===== config.mk =====
export PLATFORM = asap7
export DESIGN_NAME = fetch_unit
export DESIGN_NICKNAME = d
export VERILOG_FILES = /design/src/rtl/fetch_pkg.sv /design/src/rtl/fetch_fifo.sv /design/src/rtl/fetch_unit.sv
export SDC_FILE = /design/constraint.sdc
export NUM_CORES = 1
export LEC_CHECK = 0
export ABC_AREA = 1
export BUFFER_PORTS_ARGS = -buffer_cell BUFx4_ASAP7_75t_R
export CAP_MARGIN = 40
export CORE_MARGIN = 1
export CORE_UTILIZATION = 40
export CORNER = TC
export DETAILED_ROUTE_END_ITERATION = 12
export PLACE_DENSITY = 0.67
export SYNTH_ARGS = -nofsm -noshare
export SYNTH_HDL_FRONTEND = slang
export SYNTH_HIERARCHICAL = 1
export SYNTH_MINIMUM_KEEP_SIZE = 0
export SYNTH_SLANG_ARGS = --single-unit

===== constraint.sdc =====
# times in ps, capacitances in fF
create_clock -name clk -period 460 [get_ports clk]
set_input_delay 69 -clock clk [delete_from_list [all_inputs] [get_ports clk]]
set_output_delay 69 -clock clk [all_outputs]
set_load 5 [all_outputs]

===== src/rtl/fetch_pkg.sv =====
// Shared types and constants for the instruction-fetch stage.
package fetch_pkg;

    typedef enum logic [1:0] {
        RUN  = 2'd0,
        WAIT = 2'd1,
        DROP = 2'd2
    } state_t;

    localparam int PC_INC = 4;

    typedef logic [31:0] addr_t;
    typedef logic [31:0] inst_t;

    typedef struct packed {
        inst_t inst;
        addr_t pc;
    } fetch_entry_t;

endpackage


===== src/rtl/fetch_fifo.sv =====
// Prefetch FIFO: synchronous push/pop, flush, occupancy count, async active-low reset.
module fetch_fifo #(
    parameter int DEPTH = 2,
    parameter int WIDTH = 64,
    localparam int PTR_W = $clog2(DEPTH),
    localparam int CNT_W = PTR_W + 1
) (
    input  logic             clk,
    input  logic             rst_n,
    input  logic             flush_i,
    input  logic             push_i,
    input  logic [WIDTH-1:0] wdata_i,
    input  logic             pop_i,
    output logic [WIDTH-1:0] rdata_o,
    output logic [CNT_W-1:0] count_o
);

    logic [WIDTH-1:0] mem_q [DEPTH];
    logic [PTR_W-1:0] wr_ptr_q, wr_ptr_d;
    logic [PTR_W-1:0] rd_ptr_q, rd_ptr_d;
    logic [CNT_W-1:0] count_q, count_d;
    logic             do_push;
    logic             do_pop;

    assign do_pop  = pop_i && (count_q != '0);
    // A push into a full FIFO is only legal when the head leaves in the same cycle.
    assign do_push = push_i && ((count_q != CNT_W'(DEPTH)) || do_pop);

    always_comb begin
        wr_ptr_d = wr_ptr_q;
        rd_ptr_d = rd_ptr_q;
        count_d  = count_q;
        if (flush_i) begin
            wr_ptr_d = '0;
            rd_ptr_d = '0;
            count_d  = '0;
        end else begin
            if (do_push) wr_ptr_d = wr_ptr_q + PTR_W'(1);
            if (do_pop)  rd_ptr_d = rd_ptr_q + PTR_W'(1);
            if (do_push && !do_pop)      count_d = count_q + CNT_W'(1);
            else if (!do_push && do_pop) count_d = count_q - CNT_W'(1);
        end
    end

    always_ff @(posedge clk or negedge rst_n) begin
        if (!rst_n) begin
            wr_ptr_q <= '0;
            rd_ptr_q <= '0;
            count_q  <= '0;
        end else begin
            wr_ptr_q <= wr_ptr_d;
            rd_ptr_q <= rd_ptr_d;
            count_q  <= count_d;
        end
    end

    always_ff @(posedge clk) begin
        if (do_push && !flush_i) mem_q[wr_ptr_q] <= wdata_i;
    end

    // Empty FIFO presents zeros so the decode-side outputs are clean after reset/flush.
    assign rdata_o = (count_q != '0) ? mem_q[rd_ptr_q] : '0;
    assign count_o = count_q;

endmodule


===== src/rtl/fetch_unit.sv =====
// Instruction-fetch stage: PC, single-outstanding imem request FSM, redirect/flush, prefetch FIFO.
// Optional FETCH_PERF_EN adds perf_fetched / perf_bubbles counters.
module fetch_unit
    import fetch_pkg::*;
#(
    parameter int                ADDR_W     = 32,
    parameter int                DATA_W     = 32,
    parameter logic [ADDR_W-1:0] RESET_PC   = '0,
    parameter int                FIFO_DEPTH = 2
) (
    input  logic              clk,
    input  logic              reset,
    output logic              imem_req_valid,
    input  logic              imem_req_ready,
    output logic [ADDR_W-1:0] imem_req_addr,
    input  logic              imem_rsp_valid,
    input  logic [DATA_W-1:0] imem_rsp_data,
    input  logic              redirect_valid,
    input  logic [ADDR_W-1:0] redirect_pc,
    output logic              inst_valid,
    input  logic              inst_ready,
    output logic [DATA_W-1:0] inst,
    output logic [ADDR_W-1:0] inst_pc
`ifdef FETCH_PERF_EN
    ,
    output logic [31:0]       perf_fetched,
    output logic [31:0]       perf_bubbles
`endif
);

    localparam int                CNT_W      = $clog2(FIFO_DEPTH) + 1;
    localparam int                ENT_W      = DATA_W + ADDR_W;
    localparam logic [ADDR_W-1:0] ALIGN_MASK = ~ADDR_W'(3);

    state_t            state_q, state_d;
    logic [ADDR_W-1:0] pc_q, pc_d;
    logic [ADDR_W-1:0] req_pc_q, req_pc_d;
    logic              en_q;
    logic [CNT_W-1:0]  fifo_count;
    logic [ENT_W-1:0]  fifo_head;
    logic              accept;
    logic              push;
    logic              pop;
    logic              flush;

    // en_q holds off the first request until the cycle after reset release.
    assign imem_req_valid = en_q && (state_q == RUN) && (fifo_count < CNT_W'(FIFO_DEPTH));
    assign imem_req_addr  = pc_q;
    assign accept         = imem_req_valid && imem_req_ready;
    assign inst_valid     = (fifo_count != '0);
    assign pop            = inst_valid && inst_ready && !redirect_valid;
    assign flush          = redirect_valid;

    always_comb begin
        state_d  = state_q;
        pc_d     = pc_q;
        req_pc_d = req_pc_q;
        push     = 1'b0;
        if (redirect_valid) begin
            pc_d = redirect_pc & ALIGN_MASK;
            unique case (state_q)
                RUN:        state_d = accept ? DROP : RUN;
                WAIT, DROP: state_d = imem_rsp_valid ? RUN : DROP;
                default:    state_d = RUN;
            endcase
        end else begin
            unique case (state_q)
                RUN: begin
                    if (accept) begin
                        state_d  = WAIT;
                        req_pc_d = pc_q;
                        pc_d     = pc_q + ADDR_W'(PC_INC);
                    end
                end
                WAIT: begin
                    if (imem_rsp_valid) begin
                        push    = 1'b1;
                        state_d = RUN;
                    end
                end
                DROP: begin
                    if (imem_rsp_valid) state_d = RUN;
                end
                default: state_d = RUN;
            endcase
        end
    end

    always_ff @(posedge clk or negedge reset) begin
        if (!reset) begin
            state_q <= RUN;
            pc_q    <= RESET_PC & ALIGN_MASK;
            en_q    <= 1'b0;
        end else begin
            state_q <= state_d;
            pc_q    <= pc_d;
            en_q    <= 1'b1;
        end
    end

    always_ff @(posedge clk) begin
        req_pc_q <= req_pc_d;
    end

    fetch_fifo #(
        .DEPTH (FIFO_DEPTH),
        .WIDTH (ENT_W)
    ) u_fifo (
        .clk     (clk),
        .rst_n   (reset),
        .flush_i (flush),
        .push_i  (push),
        .wdata_i ({imem_rsp_data, req_pc_q}),
        .pop_i   (pop),
        .rdata_o (fifo_head),
        .count_o (fifo_count)
    );

    assign inst    = fifo_head[ENT_W-1 -: DATA_W];
    assign inst_pc = fifo_head[ADDR_W-1:0];

`ifdef FETCH_PERF_EN
    logic [31:0] perf_fetched_q, perf_bubbles_q;

    always_ff @(posedge clk or negedge reset) begin
        if (!reset) begin
            perf_fetched_q <= '0;
            perf_bubbles_q <= '0;
        end else begin
            if (push)        perf_fetched_q <= perf_fetched_q + 32'd1;
            if (!inst_valid) perf_bubbles_q <= perf_bubbles_q + 32'd1;
        end
    end

    assign perf_fetched = perf_fetched_q;
    assign perf_bubbles = perf_bubbles_q;
`else
    // Performance counters compiled out.
`endif

endmodule


==> results of run 1 <==
[per-layer routing]
layer / GRT usage / up-vias
M6: 0 / 0
M5: 0.0192 / 0
M1: - / 3793
M2: 0.194 / 5092
M3: 0.154 / 400
M7: 0 / -
M4: 0.0249 / 99
[flip-flops by register name, summed over array words and instances (netlist names)]
| name | flops |
|---|---|
| u_fifo/rd_ptr_q | 1 |
| u_fifo/count_o | 2 |
| en_q | 1 |
| state_q | 2 |
| imem_req_addr | 30 |
| u_fifo/mem_q | 128 |
| u_fifo/wr_ptr_q | 1 |
| req_pc_q | 30 |
[path summary, 6_finish.rpt]
| path | startpoint | end | slack [ps] | depth (start not counted) |
|---|---|---|---|---|
| min | redirect_pc[3] | imem_req_addr[3]$_DFFE_PN0P_ | 7 | 3 |
| max in group asynchronous | reset | en_q$_DFF_PN0_ | 411 | 2 |
| max | u_fifo/rd_ptr_q$_DFFE_PN0P_ | inst_pc[14] | 21 | 5 |
| max reg2reg | u_fifo/count_o[0]$_DFFE_PN0P_ | u_fifo/mem_q[0][36]$_DFFE_PP_ | 66 | 10 |
| min in group asynchronous | reset | imem_req_addr[12]$_DFFE_PN0P_ | 13 | 2 |
| min reg2reg | req_pc_q[20]$_DFFE_PP_ | req_pc_q[20]$_DFFE_PP_ | 58 | 1 |
[tightest hold or removal path, cell delays in order]
cell and delay [ps]:
BUFx4 22, AOI22x1 11, OAI21x1 8
[synthesized netlist by cell type, types with 7 or more instances]
master	number	area [sq um]
OAI21x1	43	5.02
INVx2	12	0.700
DFFASRHQNx1	37	14.0
NOR3x1	18	2.89
OA21x2	128	13.1
AO21x1	97	8.49
AOI21x1	81	9.45
BUFx2	37	2.70
BUFx3	17	1.49
AOI22x1	15	2.19
NAND2x1	207	18.1
NOR2x1	77	6.74
XOR2x2	13	2.08
INVx1	79	3.46
NAND2x2	7	1.02
BUFx12f	14	3.67
DFFHQNx1	158	46.1
AND2x2	10	0.875
[per-stage QoR]
step           area (sq um)  cells  hold WS (ps)  utilization  total power [mW]
6_report                169   1404          7.32        0.469              1.95
5_1_grt                 169   1404          1.30        0.469              2.02
4_1_cts                 169   1404          3.98        0.469              1.97
3_5_place_dp            162   1370          58.0        0.451              1.55
3_3_place_gp            162   1369          57.6        0.450              1.55
2_1_floorplan           147   1121          47.8            -              1.38
[cells by family after synthesis]
family | count (synthesis)
DFF | 195
and+or+nand+nor | 337
xor gates and xnor gates | 14
AOI/OAI and AO/OA | 364
other | 3
buffers and inverters | 167
[power groups by stage]
stage	Clock [mW]	Combinational (mW)	Sequential, mW
after global routing	0.444	0.785	0.788
after floorplan	0	0.597	0.786
after global placement	0	0.748	0.800
final	0.423	0.747	0.782
after detailed placement	0	0.752	0.801
after CTS	0.431	0.755	0.782
[repair_timing]
item / in CTS / in global routing
hold endpoints to repair: 24 / 0
gates resized for setup: 0 / 0
setup buffers: 1 / 0
hold buffers: 1 / 0
setup endpoints to repair: 34 / 0
[cell type report]
class / count / area (sq um) / share of cell area
sequential: 195 / 60.1 / 0.357
clock buffer: 23 / 4.75 / 0.0282
tie: 44 / 1.92 / 0.0114
multi-input combinational: 715 / 72.3 / 0.429
tap: 140 / 4.08 / 0.0242
clock inverter: 9 / 1.57 / 0.00934
timing repair buffer: 185 / 19.4 / 0.115
inverter: 93 / 4.39 / 0.0260
==> results.toml, run 1 <==
[global_routing]
grt_usage = 0.0803
grt_pass1_wl_um = 4520
overflow = 0
grt_start_max_net_pins = 65
grt_pass1_vias = 8784

[place]
portBuffers = 163
post-place-ws_ps = 69.5
gp_congestion = 0.548
dp_hpwl_um = 2080

[finish]
diodes = 0
nFillCells = 1810
syn2layout_area_growth_pct = 15.8
nNetsFinal = 1321
layout.cells.most_common_list = "NAND2x1, BUFx4, DFFHQNx1"
mostFrequentLayoutCell = "NAND2x1"
drive_above_1_share = 0.316

[floorplan]
initial_core_util = 0.405
die_h_um = 21.1
core_sq_um = 359
die_w_um = 21.1
row_count = 70
die_area_sq_um = 444
io_pins = 168

[route]
top_layer_used = "M5"
drtPass1Iterations = 3
vias = 9384
final_antenna_net_count = 0
wl_m3_um = 1350
drc = 0
drt_iter0_drc = 141
m2_length_um = 1240
routed_wl_um = 2880
vias_per_cell = 6.68
dr_wl_m4_um = 209
avgRoutedWirePerCell_um = 2.05

[cts]
worstSkewPairLatency_ps = 87
htree_levels = 4
tritoncts = "done"
clk_pin_slew_ps = 20
cts_root_buf = "BUFx4"
cts_buffers = 17
cts.path.max_buffers = 2
cts_sinks = 195

[power_and_ir_drop]
pwr-share-clk = 0.217
p_int_mw = 1.27
combPwrFrac = 0.383
switching_share = 0.352
seq_power_share = 0.400
power-per-cell-area_nw_per_um2 = 11600
power.switching_mw = 0.687
leakage_nw = 142
irDropWorstVdd_v = 0.00300

[logic_synthesis]
synth.distinct_cells = 33
syn_inst = 1080
synth_area_per_cell_sq_um = 0.135
yosys.area_share.simple = 0.219
synth_fa_ha_area_frac = 0
synth-seq-cells = 195
synthArstFlopShare = 0.190
ys.flop_type = "DFFHQNx1"
synth-xor-area-share = 0.0154
synth_comb_area_leader = "compound AO/OA/AOI/OAI gates"
synth_compound_area_frac = 0.262
yosysSeqAreaShare = 0.413
synthesis.area_sq_um = 146
yosysWarnings = 33

[run]
drv_cap = 0

[critical_path]
crit_arrival_ps = 370
path_delay_family = "buffers and inverters"
worst_path_max_delay_cell = "DFFASRHQNx1"
cp-end-kind = "primary output"
setup.worst_path.class = "register to primary output"
cp.buffers_inverters = 3
cp_slowest_stage_delay_ps = 69
cp.required_ps = 391
path_cells = "INVx2 > BUFx10 > AO21x1 > AOI21x1 > BUFx4"
path_max_fanout = 36
start_kind = "register"

[sta]
report.final.slew_viol_count = 0
min_period_ps = 439
timing.slew.headroom = 0.435
worstMarginPinSlew_ps = 181
clock_skew_ps = 5.93
rsz0062_at_grt = "false"
setup_violations = 0
hold_viol_final = 0
post-route-period-util = 0.954
fmax_mhz = 2280
tns_ps = 0
setup_ws_ps = 21.1

[status]
outcome = "completed"

[min_path]
hold_class = "input port to register"
Power figures use the tool's default switching activity.
==> run 2, diff against run 1 <==
Settings changed: SYNTH_HIERARCHICAL 1 to unset, SYNTH_MINIMUM_KEEP_SIZE 0 to unset.
==> run 2 against run 1 <==
Compared with the run above:
- final cell count fell by 4.3%
- synthesized cell count fell by 5.5%
- register-to-register slack improved by 8 ps
- sequential power rose by 8.1%
- worst setup slack improved by 33 ps
- critical endpoint is now inst[8]
- largest cell class unchanged
- largest power group is now combinational cells
==> results.toml, run 2 <==
[status]
outcome = "completed"

[logic_synthesis]
synth_area_leader_cell = "DFFHQNx1"
yosysWarnings = 1
syn_inst = 1021
synthTopCellsByArea = "DFFHQNx1, NAND2x1, DFFASRHQNx1"
ys.flop_type = "DFFHQNx1"
synthArstFlopShare = 0.194
synthesis.area_sq_um = 138
netlist.area_leader.share = 0.326
yosysSeqAreaShare = 0.428
synth_area_per_cell_sq_um = 0.135
synth.distinct_cells = 34
yosys-top-cells-count = "NAND2x1, DFFHQNx1, OA21x2"
synth-seq-cells = 191
synth.most_common_cell = "NAND2x1"

[floorplan]
core_sq_um = 340
initial_core_util = 0.405
die_w_um = 20.6
io_pins = 168
row_count = 68
die_h_um = 20.6
die_area_sq_um = 423

[cts]
cts_sinks = 191
cts_buffers = 17
cts.path.max_buffers = 2
clk_pin_slew_ps = 21
cts.repair.resized = 0
cts_root_buf = "BUFx4"
htree_levels = 4
worstSkewPairLatency_ps = 88
tritoncts = "done"

[run]
drv_cap = 0

[critical_path]
crit_arrival_ps = 337
start_kind = "register"
cp-end-kind = "primary output"
path_max_fanout = 31
setup.worst_path.class = "register to primary output"
cp.required_ps = 391

[route]
avgRoutedWirePerCell_um = 2.02
drtPass1Iterations = 4
vias = 9159
final_antenna_net_count = 0
drt_iter0_drc = 147
vias_per_cell = 6.81
routed_wl_um = 2720
drc = 0

[finish]
largest_register_ffs = 124
nNetsFinal = 1265
drive_above_1_share = 0.339
syn2layout_area_growth_pct = 18.3
diodes = 0
mostFrequentLayoutCell = "NAND2x1"
top_register = "u_fifo.mem_q"
layout.cells.most_common_list = "NAND2x1, BUFx4, DFFHQNx1"
final_cells = 1344

[sta]
setup_ws_ps = 54.1
rsz0062_at_grt = "false"
fmax_mhz = 2460
report.final.slew_viol_count = 0
clock_skew_ps = 6.45
setup_violations = 0
min_period_ps = 406
hold_viol_final = 0
worstMarginPinSlew_ps = 194
post-route-period-util = 0.882
timing.slew.headroom = 0.394
tns_ps = 0

[power_and_ir_drop]
irDropWorstVdd_v = 0.00394
power-per-cell-area_nw_per_um2 = 14300
leakage_nw = 137

[global_routing]
grt_usage = 0.0789
overflow = 0
grt_start_max_net_pins = 61
grt_pass1_vias = 8564
grt_pass1_wl_um = 4360

[place]
numPlacedInstances = 1306
post-place-ws_ps = 77.8
portBuffers = 161
dp_hpwl_um = 1940
gp_congestion = 0.538

[min_path]
hold_class = "input port to register"
## run 2: cell types whose count changed after synthesis, moves of 18 or more
cell | previous run | this run
AO22x1 | 0 | 48
NAND2x1 | 207 | 165
AO21x1 | 97 | 59
AND2x2 | 10 | 28
AOI21x1 | 81 | 63
## run 2: final timing paths
| kind | start | end | slack (ps) | cells past startpoint |
|---|---|---|---|---|
| worst min-delay path | redirect_pc[17] | imem_req_addr[17]$_DFFE_PN0P_ | 6 | 3 |
| worst max-delay path | u_fifo.count_o[1]$_DFFE_PN0P_ | inst[8] | 54 | 4 |
| max in group asynchronous | reset | imem_req_addr[27]$_DFFE_PN0P_ | 410 | 2 |
| worst min register to register | u_fifo.mem_q[0][17]$_DFFE_PP_ | u_fifo.mem_q[0][17]$_DFFE_PP_ | 64 | 2 |
| worst max register to register | u_fifo.count_o[1]$_DFFE_PN0P_ | imem_req_addr[28]$_DFFE_PN0P_ | 75 | 8 |
| min in group asynchronous | reset | imem_req_addr[11]$_DFFE_PN0P_ | 14 | 2 |
## run 2: area by class of cell
class	instances	area (sq um)
Tie cell	42	1.84
Timing Repair Buffer	186	19.2
Sequential cell	191	58.9
Multi-Input combinational cell	665	68.6
Fill cell	1780	177
Clock inverter	13	2.67
Tap cell	136	3.97
Clock buffer	19	3.65
Inverter	92	4.13
## run 2: report_power, final
part	internal [mW]	total [mW]	switching, mW
sequential	0.736	0.845	0.108
clock	0.186	0.401	0.215
combinational	0.509	1.08	0.574
total	1.43	2.33	0.897
## run 2: per-stage QoR
stage	area (sq um)	hold WS [ps]	total power, mW	utilization
finish	163	6.05	2.33	0.480
floorplan	140	47.8	1.66	-
global placement	156	63.7	1.95	0.459
global route	163	0.0673	2.41	0.480
detailed placement	156	63.9	1.96	0.459
CTS	162	3.20	2.35	0.478
## run 2: cell families after synthesis
group                     Yosys count  synth area share
AOI/OAI and AO/OA                 350             0.279
and+or+nand+nor                   304             0.207
DFF                               191             0.428
buffers and inverters             163            0.0735
xor gates and xnor gates           11            0.0128
other                               2          0.000635
## run 2: critical path, cell delays in order, from the launching register on
cell	delay [ps]
DFFASRHQNx1	97
BUFx3	59
AO22x1	40
AOI21x1	11
BUFx4	36
## run 2: repair_timing
action | in CTS | in global routing
setup buffers | 0 | 0
hold endpoints to repair | 23 | 4
hold buffers | 1 | 4
## run 2: metal layers
metal  track usage  share of wire  routed length (um)
M2           0.190           0.44                1190
M3           0.149           0.46                1240
M4          0.0260          0.078                 213
M5          0.0213          0.029                  78
M6               0              0                   0
M7               0              0                   0
==> run 3, diff against run 2 <==
Settings changed: MAX_ROUTING_LAYER set to M5.
==> run 3 against run 2 <==
Compared with the run above:
- wire length increased by 0.81%
- power fell by 0.63%
- design area shrank 0.46%
- sequential share of layout area up 0.17 points
- largest power group unchanged
- final cell count is 0.45% lower
- register-to-register slack improved by 16 ps
- via count down 0.46%
- die area unchanged
- worst setup slack worse by 4.2 ps
==> results.toml, run 3 (same netlist as run 2, synthesis figures left out) <==
[status]
outcome = "completed"

[power_and_ir_drop]
pwr-share-clk = 0.167
p_int_mw = 1.42
irDropWorstVdd_v = 0.00394
switching_share = 0.385
power.switching_mw = 0.890
combPwrFrac = 0.469
leakage_nw = 136
fin_total_pwr_mw = 2.31
power-per-cell-area_nw_per_um2 = 14300
seq_power_share = 0.364

[sta]
clock_skew_ps = 6.73
worstMarginPinSlew_ps = 194
report.final.slew_viol_count = 0
fmax_mhz = 2440
post-route-period-util = 0.892
rsz0062_at_grt = "false"
hold_viol_final = 0
setup_violations = 0
whs_ps = 7.11
tns_ps = 0
min_period_ps = 410
timing.slew.headroom = 0.393

[min_path]
hold_class = "input port to register"
min-delay-start = "redirect_pc[11]"
hold_depth = 3

[place]
portBuffers = 161
dp_hpwl_um = 1920
gp_congestion = 0.569

[floorplan]
die_area_sq_um = 423
die_w_um = 20.6
die_h_um = 20.6
io_pins = 168
initial_core_util = 0.405
row_count = 68
core_sq_um = 340

[route]
vias = 9117
avgRoutedWirePerCell_um = 2.05
drt_iter0_drc = 143
drtPass1Iterations = 4
final_antenna_net_count = 0
vias_per_cell = 6.81
drc = 0
routed_wl_um = 2740

[cts]
post-cts-setup-buffers = 0
cts.path.max_buffers = 2
cts_sinks = 191
clk_pin_slew_ps = 20
cts.repair.resized = 0
tritoncts = "done"
cts_buffers = 17
cts_root_buf = "BUFx4"
worstSkewPairLatency_ps = 88
htree_levels = 4

[critical_path]
path_max_fanout = 66
start_kind = "register"
cp.required_ps = 391
setup.worst_path.class = "register to primary output"
timing.rr.start = "u_fifo.count_o[1]$_DFFE_PN0P_"
rr_worst_depth = 6
crit_start = "u_fifo.rd_ptr_q$_DFFE_PN0P_"
cp-end-kind = "primary output"
crit_arrival_ps = 341

[global_routing]
grt_pass1_vias = 8543
grt_start_max_net_pins = 67
grt_usage = 0.103
overflow = 0
grt_pass1_wl_um = 4380

[run]
drv_cap = 0

[finish]
mostFrequentLayoutCell = "NAND2x1"
drive_above_1_share = 0.335
diodes = 0
multi_input_area_sq_um = 68.6
layout.cells.most_common_list = "NAND2x1, BUFx4, DFFHQNx1"
postLayoutCoreUtil = 0.477
nFillCells = 1723
nNetsFinal = 1260
largest_register_ffs = 124
top_register = "u_fifo.mem_q"
regArea_sq_um = 58.9
syn2layout_area_growth_pct = 17.8
-- run 3: cell count changes in the layout (fill, tap and decap cells not counted), sizes merged --
cell | before | now
BUF | 205 | 199
INV | 100 | 101
CKINVDC | 5 | 4
-- run 3: power groups by stage --
stage / Clock (mW) / Sequential (mW) / Combinational [mW]
after CTS: 0.391 / 0.844 / 1.10
after global routing: 0.404 / 0.852 / 1.14
final: 0.386 / 0.843 / 1.08
after floorplan: 0 / 0.848 / 0.814
after detailed placement: 0 / 0.862 / 1.09
after global placement: 0 / 0.862 / 1.09
-- run 3: final timing paths --
path / endpoint / slack [ps]
setup / recovery: inst[8] / 50
hold / removal: imem_req_addr[11]$_DFFE_PN0P_ / 7
setup reg to reg: imem_req_addr[10]$_DFFE_PN0P_ / 90
hold reg to reg: u_fifo.mem_q[0][30]$_DFFE_PP_ / 64
max in group asynchronous: imem_req_addr[27]$_DFFE_PN0P_ / 411
min in group asynchronous: imem_req_addr[6]$_DFFE_PN0P_ / 11
-- run 3: metal layers --
layer / GRT usage / wire (um) / vias up
M1: - / - / 3655
M2: 0.193 / 1200 / 4960
M3: 0.150 / 1270 / 400
M4: 0.0243 / 186 / 102
M5: 0.0214 / 81 / 0
M6: - / 0 / 0
M7: - / 0 / -
-- run 3: final cells by class --
class                           count  area share
Tie cell                           42      0.0113
Inverter                           92      0.0254
Clock buffer                       18      0.0218
Clock inverter                     13      0.0145
Timing Repair Buffer              181       0.117
Sequential cell                   191       0.363
Tap cell                          136      0.0244
Multi-Input combinational cell    665       0.423
-- run 3: metrics by stage --
stage          worst slack, ps  instance area (sq um)  instances
2_1_floorplan              167                    140       1061
3_3_place_gp              79.0                    156       1305
3_5_place_dp              75.5                    156       1305
4_1_cts                   45.9                    162       1337
5_1_grt                   33.5                    162       1338
6_report                  49.8                    162       1338
-- run 3: worst max-delay path: stages, from the launching register on --
cell,delay (ps)
DFFASRHQNx1,69
BUFx3,72
AO22x1,54
AOI21x1,15
BUFx4,34
-- run 3: what timing repair did --
action,CTS,global route
hold buffers,1,0
hold endpoints to repair,25,0
endpoints found under the setup margin,0,0
